<file path="src/rtl/spine_port_pkg.sv">
// Shared definitions for the spine-side leaf port.
//   DEST_W          width of the destination field carried inside each flit
//   ptr_width()     FIFO pointer width (address bits plus one wrap bit)
//   ingress_state_e ingress FSM states
//   dest_field()    extracts the destination field whose MSB sits at a given bit
package spine_port_pkg;

  localparam int unsigned DEST_W = 6;

  typedef enum logic [1:0] {
    StIdle,
    StSend,
    StGap
  } ingress_state_e;

  // One extra bit lets full and empty be told apart when the address bits match.
  function automatic int unsigned ptr_width(input int unsigned depth);
    return $clog2(depth) + 1;
  endfunction

  // The flit is zero-extended to 64 bits by the caller, so DWIDTH may be up to 64.
  function automatic logic [DEST_W-1:0] dest_field(input logic [63:0] flit,
                                                   input int unsigned msb);
    return DEST_W'(flit >> (msb - DEST_W + 1));
  endfunction

endpackage

</file>
<file path="src/rtl/spine_port_fifo.sv">
// Show-ahead synchronous FIFO used for the egress path.
// The head entry is visible on rd_data whenever empty is low, straight out of the storage
// flops, so a write into an empty FIFO is readable on the following cycle.
// A write into a full FIFO succeeds only if the head is popped in the same cycle;
// otherwise it is rejected and drop pulses for that cycle.
// Ports:
//   clk, reset       clock, asynchronous active-high reset (clears pointers and storage)
//   wr_valid/wr_data write request and data
//   rd_ready         pop the head when the FIFO is not empty
//   rd_data          head entry
//   empty            no entries stored
//   drop             write rejected because the FIFO was full and not popping
module spine_port_fifo
  import spine_port_pkg::*;
#(
  parameter int unsigned WIDTH = 16,
  parameter int unsigned DEPTH = 8
) (
  input  logic             clk,
  input  logic             reset,
  input  logic             wr_valid,
  input  logic [WIDTH-1:0] wr_data,
  input  logic             rd_ready,
  output logic [WIDTH-1:0] rd_data,
  output logic             empty,
  output logic             drop
);

  localparam int unsigned PW = ptr_width(DEPTH);
  localparam int unsigned AW = PW - 1;

  logic [PW-1:0]    wr_ptr_q, rd_ptr_q;
  logic [WIDTH-1:0] mem_q [DEPTH];
  logic             full, push, pop;

  assign empty = (wr_ptr_q == rd_ptr_q);
  assign full  = (wr_ptr_q[AW] != rd_ptr_q[AW]) && (wr_ptr_q[AW-1:0] == rd_ptr_q[AW-1:0]);
  assign pop   = ~empty & rd_ready;
  // When full, the slot being written is the head that is leaving this same cycle.
  assign push  = wr_valid & (~full | pop);
  assign drop  = wr_valid & full & ~pop;

  assign rd_data = mem_q[rd_ptr_q[AW-1:0]];

  always_ff @(posedge clk or posedge reset) begin
    if (reset) begin
      wr_ptr_q <= '0;
      rd_ptr_q <= '0;
      for (int i = 0; i < DEPTH; i++) begin
        mem_q[i] <= '0;
      end
    end else begin
      if (push) begin
        mem_q[wr_ptr_q[AW-1:0]] <= wr_data;
        wr_ptr_q                <= wr_ptr_q + PW'(1);
      end
      if (pop) begin
        rd_ptr_q <= rd_ptr_q + PW'(1);
      end
    end
  end

endmodule

</file>
<file path="src/rtl/spine_leaf_port.sv">
// Spine-side endpoint of one leaf-router spine link.
// Egress: the router's valid-only spine output is buffered in a show-ahead FIFO and offered
// to the fabric with valid/ready. Flits arriving while the FIFO is full (and not popping)
// are dropped and counted.
// Ingress: fabric flits are accepted one at a time and driven to the router as a one-cycle
// valid pulse followed by MIN_GAP idle cycles, since the router cannot backpressure.
// Optional build macro SPINE_PORT_PARITY_EN adds even parity: fab_tx_parity on egress,
// fab_rx_parity on ingress, and par_err_sticky. Ingress flits with bad parity are accepted
// but not forwarded.
// Ports:
//   clk, reset                      clock, asynchronous active-high reset
//   rtr_out_data/valid              router spine output stream (no ready)
//   rtr_in_data/valid, rtr_dest_addr router spine input triple
//   fab_tx_data/valid/ready         egress fabric handshake
//   fab_rx_data/valid/ready         ingress fabric handshake
//   ovf_sticky, ovf_count           egress overflow flag and saturating drop count
module spine_leaf_port
  import spine_port_pkg::*;
#(
  parameter int unsigned DWIDTH     = 16,
  parameter int unsigned FIFO_DEPTH = 8,
  parameter int unsigned MIN_GAP    = 1,
  parameter int unsigned ADDR_MSB   = 15
) (
  input  logic              clk,
  input  logic              reset,
  input  logic [DWIDTH-1:0] rtr_out_data,
  input  logic              rtr_out_valid,
  output logic [DWIDTH-1:0] rtr_in_data,
  output logic              rtr_in_valid,
  output logic [DEST_W-1:0] rtr_dest_addr,
  output logic [DWIDTH-1:0] fab_tx_data,
  output logic              fab_tx_valid,
  input  logic              fab_tx_ready,
  input  logic [DWIDTH-1:0] fab_rx_data,
  input  logic              fab_rx_valid,
  output logic              fab_rx_ready,
`ifdef SPINE_PORT_PARITY_EN
  output logic              fab_tx_parity,
  input  logic              fab_rx_parity,
  output logic              par_err_sticky,
`endif
  output logic              ovf_sticky,
  output logic [7:0]        ovf_count
);

  // ---------------------------------------------------------------------------
  // Egress
  // ---------------------------------------------------------------------------
`ifdef SPINE_PORT_PARITY_EN
  localparam int unsigned EW = DWIDTH + 1;
`else
  localparam int unsigned EW = DWIDTH;
`endif

  logic [EW-1:0] fifo_wdata, fifo_rdata;
  logic          fifo_empty, fifo_drop;
  logic          ovf_sticky_q;
  logic [7:0]    ovf_count_q;

`ifdef SPINE_PORT_PARITY_EN
  assign fifo_wdata    = {^rtr_out_data, rtr_out_data};
  assign fab_tx_data   = fifo_rdata[DWIDTH-1:0];
  assign fab_tx_parity = fifo_rdata[DWIDTH];
`else
  assign fifo_wdata    = rtr_out_data;
  assign fab_tx_data   = fifo_rdata;
`endif

  spine_port_fifo #(
    .WIDTH (EW),
    .DEPTH (FIFO_DEPTH)
  ) u_egress_fifo (
    .clk      (clk),
    .reset    (reset),
    .wr_valid (rtr_out_valid),
    .wr_data  (fifo_wdata),
    .rd_ready (fab_tx_ready),
    .rd_data  (fifo_rdata),
    .empty    (fifo_empty),
    .drop     (fifo_drop)
  );

  assign fab_tx_valid = ~fifo_empty;

  always_ff @(posedge clk or posedge reset) begin
    if (reset) begin
      ovf_sticky_q <= 1'b0;
      ovf_count_q  <= '0;
    end else if (fifo_drop) begin
      ovf_sticky_q <= 1'b1;
      if (ovf_count_q != 8'hFF) begin
        ovf_count_q <= ovf_count_q + 8'd1;
      end
    end
  end

  assign ovf_sticky = ovf_sticky_q;
  assign ovf_count  = ovf_count_q;

  // ---------------------------------------------------------------------------
  // Ingress
  // ---------------------------------------------------------------------------
  ingress_state_e    state_q, state_d;
  logic [DWIDTH-1:0] cap_q, cap_d;
  logic [3:0]        gap_cnt_q, gap_cnt_d;
  // Holds fab_rx_ready low until the first edge after reset is released.
  logic              run_q;
  logic              rx_fire;
  logic              rx_par_ok;

`ifdef SPINE_PORT_PARITY_EN
  logic par_err_q;
  assign rx_par_ok      = (fab_rx_parity == ^fab_rx_data);
  assign par_err_sticky = par_err_q;
`else
  assign rx_par_ok      = 1'b1;
`endif

  assign rx_fire = fab_rx_valid & fab_rx_ready;

  always_comb begin
    state_d      = state_q;
    cap_d        = cap_q;
    gap_cnt_d    = gap_cnt_q;
    fab_rx_ready = 1'b0;
    rtr_in_valid = 1'b0;
    unique case (state_q)
      StIdle: begin
        fab_rx_ready = run_q;
        // A flit failing parity completes its handshake but is not forwarded.
        if (rx_fire && rx_par_ok) begin
          cap_d   = fab_rx_data;
          state_d = StSend;
        end
      end
      StSend: begin
        rtr_in_valid = 1'b1;
        gap_cnt_d    = '0;
        state_d      = (MIN_GAP > 0) ? StGap : StIdle;
      end
      StGap: begin
        if (gap_cnt_q == 4'(MIN_GAP - 1)) begin
          state_d = StIdle;
        end else begin
          gap_cnt_d = gap_cnt_q + 4'd1;
        end
      end
      default: state_d = StIdle;
    endcase
  end

  always_ff @(posedge clk or posedge reset) begin
    if (reset) begin
      state_q   <= StIdle;
      cap_q     <= '0;
      gap_cnt_q <= '0;
      run_q     <= 1'b0;
    end else begin
      state_q   <= state_d;
      cap_q     <= cap_d;
      gap_cnt_q <= gap_cnt_d;
      run_q     <= 1'b1;
    end
  end

`ifdef SPINE_PORT_PARITY_EN
  always_ff @(posedge clk or posedge reset) begin
    if (reset) begin
      par_err_q <= 1'b0;
    end else if (rx_fire && !rx_par_ok) begin
      par_err_q <= 1'b1;
    end
  end
`endif

  // Data and destination hold the last forwarded flit between pulses.
  assign rtr_in_data   = cap_q;
  assign rtr_dest_addr = dest_field(64'(cap_q), ADDR_MSB);

endmodule

</file>
<file path="config.mk">
export PLATFORM = asap7
export DESIGN_NAME = spine_leaf_port
export DESIGN_NICKNAME = d
export VERILOG_FILES = /design/src/rtl/spine_port_pkg.sv /design/src/rtl/spine_port_fifo.sv /design/src/rtl/spine_leaf_port.sv
export SDC_FILE = /design/constraint.sdc
export NUM_CORES = 1
export LEC_CHECK = 0
export BUFFER_PORTS_ARGS = -buffer_cell BUFx2_ASAP7_75t_R
export CAP_MARGIN = 20
export CORE_MARGIN = 1
export CORE_UTILIZATION = 35
export CORNER = BC
export DETAILED_ROUTE_END_ITERATION = 16
export GPL_ROUTABILITY_DRIVEN = 1
export PLACE_DENSITY_LB_ADDON = 0.25
export SLEW_MARGIN = 25
export SYNTH_ARGS = -nofsm -noshare
export SYNTH_HDL_FRONTEND = slang
export SYNTH_SLANG_ARGS = --single-unit
</file>
<file path="constraint.sdc">
# times in ps, capacitances in fF
create_clock -name clk -period 330 [get_ports clk]
set_input_delay 16.5 -clock clk [delete_from_list [all_inputs] [get_ports clk]]
set_output_delay 16.5 -clock clk [all_outputs]
set_load 10 [all_outputs]
</file>
==> results of run 1 <==
[worst min-delay path: cells and delay by family]
kind,cells,cell delay (ps)
buffers and inverters,5,74
[area by class of cell]
type                       count  area share (%)
tie                          169            4.64
inverter                     172            4.75
multi-input combinational    553            34.2
tap                          142            2.60
sequential                   168            40.0
clock buffer                  24            2.86
timing repair buffer         219            10.4
clock inverter                 8           0.577
[synthesized netlist by cell type (all sizes together) (3+ instances only)]
cell / number / area [sq um]
INV: 172 / 7.52
DFFASRHQN: 168 / 63.7
AO21: 166 / 14.5
OA21: 162 / 16.5
BUF: 77 / 6.33
NAND2: 59 / 5.39
OA211: 49 / 5.72
NOR2: 22 / 1.92
OR2: 18 / 1.57
OR3: 17 / 1.49
XNOR2: 14 / 2.25
AND3: 11 / 0.962
AND4: 11 / 1.12
OR4: 6 / 0.612
XOR2: 5 / 0.802
OR5: 3 / 0.350
[stage by stage]
stage                     util (%)  worst slack [ps]  power, mW  hold slack (ps)  instance area (sq um)
final                         42.8              7.08       5.07             1.87                    159
after global routing          42.8              1.93       5.23           0.0665                    159
after CTS                     42.8              8.19       5.08            0.319                    159
after detailed placement      39.1              65.6       4.31             26.8                    145
after global placement        39.1              66.6       4.30             26.9                    145
after floorplan                  -               115       4.01             18.6                    139
[layout by cell type (no fill, tap or decap), drive strengths merged]
master	Yosys	routed
BUF	77	243
INV	172	179
TIEHI	1	169
DFFASRHQN	168	168
AO21	166	166
OA21	162	162
NAND2	59	59
OA211	49	49
NOR2	22	22
OR2	18	18
OR3	17	17
XNOR2	14	14
AND4	11	11
AND3	11	11
OR4	6	6
XOR2	5	5
OR5	3	3
AND2	2	2
OAI21	2	2
AO32	2	2
AND5	2	2
AOI21	2	2
CKINVDC	0	1
[cells by family after synthesis]
kind of cell	count (synthesis)	synth area share (%)
flops	168	48.3
simple gates	151	10.5
other cells	1	0.0332
compound gates	383	28.4
buf+inv	249	10.5
xor+xnor	19	2.31
[metal layers]
metal,global-route usage (%),up-vias
M7,0,-
M6,0,0
M5,1.68,0
M4,2.55,52
M3,16.7,532
M2,19.6,5503
M1,-,3676
[timing repair]
| item | 4_1_cts | 5_1_grt |
|---|---|---|
| endpoints found under the setup margin | 0 | 3 |
| hold buffers | 115 | 0 |
| resized for setup | 0 | 1 |
| hold endpoints to repair | 171 | 0 |
[where the power goes]
group	total [mW]	internal [mW]	switching (mW)	leakage, nW
logic	2.85	1.39	1.46	51.5
registers	1.52	1.31	0.215	20.4
clock network	0.699	0.393	0.306	4.77
[registers in the layout, indices dropped and copies added (netlist names)]
signal and flops:
u_egress_fifo.mem_q 128, rtr_in_data 16, run_q 1, u_egress_fifo.rd_ptr_q 4, u_egress_fifo.wr_ptr_q 4, state_q 2, gap_cnt_q 4, ovf_sticky 1
ovf_count 8
[final timing paths]
path / startpoint / cells past startpoint / end / slack [ps]
setup / recovery: u_egress_fifo.rd_ptr_q[1] / 5 / fab_tx_data[5] / 7
max in group asynchronous: reset / 5 / u_egress_fifo.mem_q[73] / 263
setup reg to reg: u_egress_fifo.wr_ptr_q[0] / 6 / u_egress_fifo.mem_q[17] / 46
min in group clk: rtr_out_data[15] / 4 / u_egress_fifo.mem_q[15] / 2
hold reg to reg: ovf_count[7] / 1 / ovf_count[7] / 40
hold / removal: reset / 5 / u_egress_fifo.mem_q[53] / 2
==> impl_metrics.env, run 1 <==
export IMPL_crit_fanout=55
export IMPL_rsz0062_at_grt="false"
export IMPL_ys_types=27
export IMPL_yosys_warnings=1
export IMPL_slew_violations=0
export IMPL_wl_m2_um=1230
export IMPL_cts_root_buf="BUFx4"
export IMPL_wl_m4_um=297
export IMPL_grt_pass1_wl_um=4800
export IMPL_overflow=0
export IMPL_hpwlAfterDp_um=1850
export IMPL_max_stage_delay_ps=57
export IMPL_required_ps=314
export IMPL_grt_max_degree=90
export IMPL_ys_async_sr_fraction_pct=100
export IMPL_dr_pass1_iters=4
export IMPL_setup_viol=0
export IMPL_fin_crit_sh_pct=97.9
export IMPL_mappedNetlistArea_sq_um=132
export IMPL_post_place_cells=1308
export IMPL_cts_tree="done"
export IMPL_timing_slew_headroom_pct=38.8
export IMPL_max_cap_violations=0
export IMPL_cts_buffers=17
export IMPL_crit_slowest_cell="OA211x2"
export IMPL_worst_slew_pin_slew_ps=196
export IMPL_die_y_um=21.4
export IMPL_syn_inst=971
export IMPL_grt_pass1_vias=8982
export IMPL_regArea_sq_um=63.7
export IMPL_fill_cells=1882
export IMPL_h_tree_depth=4
export IMPL_dr_max_layer_used="M5"
export IMPL_insertedDiodeCount=0
export IMPL_synth_avg_cell_area_sq_um=0.136
export IMPL_via_per_inst=6.71
export IMPL_die_area_sq_um=459
export IMPL_path_buf_inv=2
export IMPL_finClkSkew_ps=3.45
export IMPL_initial_utilization_pct=35.5
export IMPL_drt_iter0_drc=199
export IMPL_arrival_ps=306
export IMPL_clk_latency_ps=63
export IMPL_drive_gt1_share_pct=38.6
export IMPL_critPathKind="flip-flop to primary output"
export IMPL_areaGrowthSynthToFinish_pct=20.6
export IMPL_ir_worst_vdd_mv=7.84
export IMPL_via_count=9763
export IMPL_p_leak_nw=76.7
export IMPL_die_width_um=21.4
export IMPL_postCtsSetupRepairBufs=0
export IMPL_port_buffers=86
export IMPL_place_congestion=0.537
export IMPL_drt_wirelength_per_cell_um=2.11
export IMPL_wl_um=3070
export IMPL_worst_path_dominant_cell_family="compound AO/OA/AOI/OAI gates"
export IMPL_critPathCaptureType="primary output"
export IMPL_clk_pin_slew_ps=13
export IMPL_outcome="complete, no violations"
export IMPL_clock_path_buffers=2
export IMPL_finalSetupTns_ps=0
export IMPL_grt_usage_pct=8.28
export IMPL_nets=1337
export IMPL_hp_class="input port to asynchronous set/reset pin"
export IMPL_core_area_sq_um=372
export IMPL_cts_sinks=168
export IMPL_synthFlopType="DFFASRHQNx1"
export IMPL_std_cell_rows=71
export IMPL_p_per_area_nw_per_um2=31800
export IMPL_io_pins=87
export IMPL_drc=0
export IMPL_crit_chain="BUFx4, OA211x2, OR3x1, OA21x2, BUFx2"
export IMPL_wl_m3_um=1500
export IMPL_multi_input_area_sq_um=54.4
export IMPL_hold_violations=0
export IMPL_synth_seq_cells=168
export IMPL_fin_cells=1455
export IMPL_period_needed_ps=323
export IMPL_ant_nets=0
export IMPL_startpoint_type="flip-flop"
export IMPL_fmax_ghz=3.10
export IMPL_yosysSeqAreaShare_pct=48.3
(Power assumes the default switching activity.)
==> run 2, diff against run 1 <==
- CORE_UTILIZATION: 35 -> 60
- SKIP_LAST_GASP: unset -> 1
- clock period: 330 -> 410 ps (I/O delays scaled with it)
==> impl_metrics.env, run 2 (synthesis gave the netlist of run 1 again) <==
export IMPL_outcome="complete, no violations"
export IMPL_finClkSkew_ps=4.49
export IMPL_via_per_inst=7.18
export IMPL_grt_pass1_wl_um=4490
export IMPL_critPathCaptureType="primary output"
export IMPL_wl_um=2880
export IMPL_drt_wirelength_per_cell_um=2.10
export IMPL_worst_slew_pin_slew_ps=163
export IMPL_required_ps=390
export IMPL_setup_viol=0
export IMPL_cts_root_buf="BUFx4"
export IMPL_startpoint_type="flip-flop"
export IMPL_clk_pin_slew_ps=16
export IMPL_holdWs_ps=3.73
export IMPL_slew_violations=0
export IMPL_insertedDiodeCount=0
export IMPL_worst_path_dominant_cell_family="buffers and inverters"
export IMPL_crit_slowest_cell="INVx1"
export IMPL_core_area_sq_um=216
export IMPL_largest_reg_flops=128
export IMPL_port_buffers=86
export IMPL_drc=0
export IMPL_fmax_ghz=2.74
export IMPL_crit_chain="BUFx6f, INVx1, OA211x2, AO21x1, OA21x2, BUFx2"
export IMPL_areaGrowthSynthToFinish_pct=16.8
export IMPL_final_common_cell="INVx1"
export IMPL_die_area_sq_um=283
export IMPL_arrival_ps=345
export IMPL_regArea_sq_um=63.7
export IMPL_top_register="u_egress_fifo.mem_q"
export IMPL_io_pins=87
export IMPL_h_tree_depth=4
export IMPL_cts_repair_resized=0
export IMPL_timing_slew_headroom_pct=49.0
export IMPL_post_route_cell_area_sq_um=154
export IMPL_hpwlAfterDp_um=1710
export IMPL_hold_violations=0
export IMPL_initial_utilization_pct=61.2
export IMPL_reg2reg_slack_ps=84
export IMPL_drt_iter0_drc=272
export IMPL_clock_path_buffers=2
export IMPL_placed_area_sq_um=144
export IMPL_rsz0062_at_grt="false"
export IMPL_p_per_area_nw_per_um2=26100
export IMPL_multi_input_area_sq_um=54.4
export IMPL_crit_fanout=83
export IMPL_overflow=0
export IMPL_dr_pass1_iters=4
export IMPL_path_buf_inv=3
export IMPL_layout_common_cells="INVx1 (171), TIEHIx1 (169), DFFASRHQNx1 (168), AO21x1 (166), OA21x2 (162)"
export IMPL_fill_cells=1122
export IMPL_grt_pass1_vias=8853
export IMPL_drive_gt1_share_pct=36.1
export IMPL_via_count=9843
export IMPL_p_leak_nw=73.2
export IMPL_std_cell_rows=54
export IMPL_ant_nets=0
export IMPL_max_cap_violations=0
export IMPL_ir_worst_vdd_mv=9.66
export IMPL_die_y_um=16.8
export IMPL_cts_tree="done"
export IMPL_grt_max_degree=85
export IMPL_period_needed_ps=365
export IMPL_clk_latency_ps=65
export IMPL_fin_crit_sh_pct=89.1
export IMPL_critPathKind="flip-flop to primary output"
export IMPL_cts_buffers=17
export IMPL_cts_sinks=168
export IMPL_die_width_um=16.8
export IMPL_max_stage_delay_ps=67
export IMPL_grt_usage_pct=12.4
export IMPL_place_congestion=0.561
export IMPL_finalSetupTns_ps=0
export IMPL_hp_class="input port to flip-flop"
export IMPL_nets=1286
run 2: area by class of cell:
cell class                      count  area share, %
Sequential cell                   168           41.3
Timing Repair Buffer              168           8.33
Inverter                          172           4.90
Multi-Input combinational cell    553           35.3
Clock inverter                     11          0.662
Tap cell                          108           2.04
Tie cell                          169           4.80
Clock buffer                       21           2.69
run 2: routing by layer:
layer	vias to the layer above	wire length (um)	GRT usage, %
M7	-	0	0
M6	0	0	0
M5	0	60	2.60
M4	71	384	2.77
M3	796	1510	26.6
M2	5402	922	28.5
M1	3574	-	-
run 2: tightest hold or removal path, stage by stage:
cell	delay, ps
BUFx2	10
BUFx2	12
BUFx2	12
OR2x2	15
OA21x2	11
run 2: final timing paths:
path | cells past startpoint | endpoint | startpoint
min reg2reg | 1 | ovf_count[7] | ovf_count[7]
max in group asynchronous | 7 | u_egress_fifo.mem_q[74] | reset
max | 6 | fab_tx_data[15] | u_egress_fifo.rd_ptr_q[0]
min | 5 | rtr_in_data[9] | fab_rx_data[9]
min in group asynchronous | 5 | u_egress_fifo.rd_ptr_q[2] | reset
max reg2reg | 4 | u_egress_fifo.wr_ptr_q[3] | u_egress_fifo.wr_ptr_q[0]
run 2: metrics by stage:
step	worst slack (ps)	std cells	util (%)	power, mW
after floorplan	73.5	1139	-	3.23
after global routing	29.3	1370	71.5	4.13
after CTS	43.7	1369	71.4	4.01
after global placement	97.2	1264	66.5	3.42
after detailed placement	92.8	1265	66.6	3.45
final	44.7	1370	71.5	4.02
run 2: timing repair:
item                                   CTS  global route
hold buffers                            72             1
setup endpoints to repair                0             0
setup buffers                            0             0
endpoints found under the hold margin  184             1
run 2: power breakdown:
group / leakage, nW / internal (mW) / switching, mW
clock network: 4.72 / 0.300 / 0.254
registers: 20.4 / 1.05 / 0.172
logic: 48.1 / 1.08 / 1.16
==> run 3, diff against run 2 <==
- ABC_AREA: unset -> 1
- HOLD_SLACK_MARGIN: unset -> 6.0
==> impl_metrics.env, run 3 <==
export IMPL_rsz0062_at_grt="false"
export IMPL_clk_pin_slew_ps=14
export IMPL_post_place_cells=1319
export IMPL_holdPathEnd="rtr_in_data[0]"
export IMPL_max_stage_delay_ps=95
export IMPL_fmax_ghz=2.62
export IMPL_post_route_util_pct=72.0
export IMPL_hold_violations=0
export IMPL_wl_um=2980
export IMPL_fin_crit_sh_pct=93.3
export IMPL_path_buf_inv=2
export IMPL_regArea_sq_um=63.7
export IMPL_multi_input_area_sq_um=60.8
export IMPL_overflow=0
export IMPL_largest_reg_flops=128
export IMPL_holdWs_ps=13.4
export IMPL_worst_path_dominant_cell_family="buffers and inverters"
export IMPL_synth_top_area_cell="DFFASRHQNx1"
export IMPL_slew_violations=0
export IMPL_layout_common_cells="OAI21x1 (266), INVx1 (195), BUFx2 (191), AO21x1 (183), TIEHIx1 (169)"
export IMPL_via_per_inst=6.99
export IMPL_insertedDiodeCount=0
export IMPL_worst_slew_pin_slew_ps=192
export IMPL_via_count=10200
export IMPL_critPathCaptureType="primary output"
export IMPL_reg2reg_slack_ps=68
export IMPL_fin_ws_ps=27.7
export IMPL_ys_types=23
export IMPL_clk_latency_ps=64
export IMPL_cts_repair_resized=0
export IMPL_fill_cells=1152
export IMPL_yosysSeqAreaShare_pct=45.3
export IMPL_r2r_start="u_egress_fifo.rd_ptr_q[0]"
export IMPL_cts_buffers=17
export IMPL_cts_root_buf="BUFx4"
export IMPL_fin_cells=1457
export IMPL_synthFlopType="DFFASRHQNx1"
export IMPL_crit_chain="INVx2, AO21x1, AO21x1, AO21x1, NAND2x1, BUFx2"
export IMPL_die_y_um=17.3
export IMPL_hold_depth=6
export IMPL_timing_slew_headroom_pct=40.0
export IMPL_reg2reg_depth=8
export IMPL_synth_seq_cells=168
export IMPL_port_buffers=86
export IMPL_h_tree_depth=4
export IMPL_crit_slowest_cell="INVx2"
export IMPL_outcome="complete, no violations"
export IMPL_critPathKind="flip-flop to primary output"
export IMPL_r2r_end="u_egress_fifo.mem_q[104]"
export IMPL_arrival_ps=362
export IMPL_required_ps=390
export IMPL_max_cap_violations=0
export IMPL_placed_area_sq_um=152
export IMPL_synthTopCellsByCount="OAI21x1 (266), INVx1 (197), AO21x1 (183), DFFASRHQNx1 (168), BUFx2 (43)"
export IMPL_cts_sinks=168
export IMPL_die_area_sq_um=299
export IMPL_cpMostUsedCell="AO21x1"
export IMPL_setup_viol=0
export IMPL_startpoint_type="flip-flop"
export IMPL_final_common_cell="OAI21x1"
export IMPL_drt_iter0_drc=228
export IMPL_period_needed_ps=382
export IMPL_grt_usage_pct=12.3
export IMPL_post_route_cell_area_sq_um=166
export IMPL_post_place_ws_ps=99.7
export IMPL_io_pins=87
export IMPL_cts_tree="done"
export IMPL_areaGrowthSynthToFinish_pct=17.9
export IMPL_ant_nets=0
export IMPL_finalSetupTns_ps=0
export IMPL_drive_gt1_share_pct=20.1
export IMPL_crit_fanout=66
export IMPL_place_congestion=0.548
export IMPL_top_register="u_egress_fifo.mem_q"
export IMPL_finClkSkew_ps=4.61
export IMPL_hp_class="input port to flip-flop"
export IMPL_grt_pass1_vias=9444
export IMPL_p_leak_nw=69.8
export IMPL_syn_inst=1011
export IMPL_drt_wirelength_per_cell_um=2.04
export IMPL_hpwlAfterDp_um=1740
export IMPL_nets=1369
export IMPL_hp_start="fab_rx_data[0]"
export IMPL_core_area_sq_um=230
export IMPL_p_per_area_nw_per_um2=22100
export IMPL_power_mw=3.67
export IMPL_ir_worst_vdd_mv=10.1
export IMPL_synthTopCellsByArea="DFFASRHQNx1 (45%), OAI21x1 (22%), AO21x1 (11%), INVx1 (6.1%), BUFx2 (2.2%)"
export IMPL_ys_async_sr_fraction_pct=100
export IMPL_mappedNetlistArea_sq_um=140
export IMPL_synth_avg_cell_area_sq_um=0.139
export IMPL_clock_path_buffers=2
export IMPL_synth_top_area_share_pct=45.3
export IMPL_grt_max_degree=100
export IMPL_initial_utilization_pct=61.0
export IMPL_die_width_um=17.3
export IMPL_dr_pass1_iters=4
export IMPL_yosysMostFrequentCell="OAI21x1"
export IMPL_grt_pass1_wl_um=4740
export IMPL_std_cell_rows=56
export IMPL_yosys_warnings=1
export IMPL_drc=0
run 3: power breakdown:
part           internal (mW)  leakage (nW)  switching (mW)
sequential             0.909          18.9           0.169
combinational          0.741          46.5            1.31
clock                  0.272          4.49           0.267
total                   1.92          69.8            1.74
run 3: layer usage:
layer  wire (um)  up-vias  track usage [%]
M1             -     3739                -
M2           932     5609             27.5
M3          1590      766             26.8
M4           376       77             2.88
M5            74        0             2.70
M6             0        0                0
M7             0        -                0
run 3: logic make-up (layout without fill, tap and decap cells):
group / after synthesis / count (layout) / share of synthesized area (%)
compound gates: 454 / 454 / 33.9
simple gates: 100 / 100 / 7.18
xor+xnor: 19 / 19 / 2.20
buf+inv: 269 / 435 / 11.4
other cells: 1 / 169 / 0.0311
flops: 168 / 168 / 45.3
run 3: final cells by class:
cell class              instances  area share (%)
flip-flops and latches        168            38.4
multi-input cells             573            36.7
repair buffers                205            9.67
inverters                     198            5.27
tie cells                     169            4.46
clock buffers                  18            2.17
well taps                     112            1.97
clock inverters                14            1.32
run 3: how the worst max path moves through the flow:
stage,cells after the start,from,slack [ps],endpoint
after detailed placement,6,u_egress_fifo.rd_ptr_q[0],100,fab_tx_data[3]
final,6,u_egress_fifo.rd_ptr_q[0],28,fab_tx_data[3]
after global routing,6,u_egress_fifo.rd_ptr_q[0],18,fab_tx_data[3]
after global placement,7,u_egress_fifo.rd_ptr_q[0],87,u_egress_fifo.wr_ptr_q[3]
after CTS,6,u_egress_fifo.rd_ptr_q[0],30,fab_tx_data[10]
after floorplan,1,reset,74,gap_cnt_q[0]
run 3: worst min-delay path: cells and delay by family:
family,cells,cell delay [ps]
buffers and inverters,4,47
AOI/OAI and AO/OA,1,13
and+or+nand+nor,1,10
run 3: timing repair:
| item | 4_1_cts | 5_1_grt |
|---|---|---|
| setup buffers | 0 | 0 |
| hold endpoints to repair | 272 | 0 |
| hold buffers | 105 | 0 |
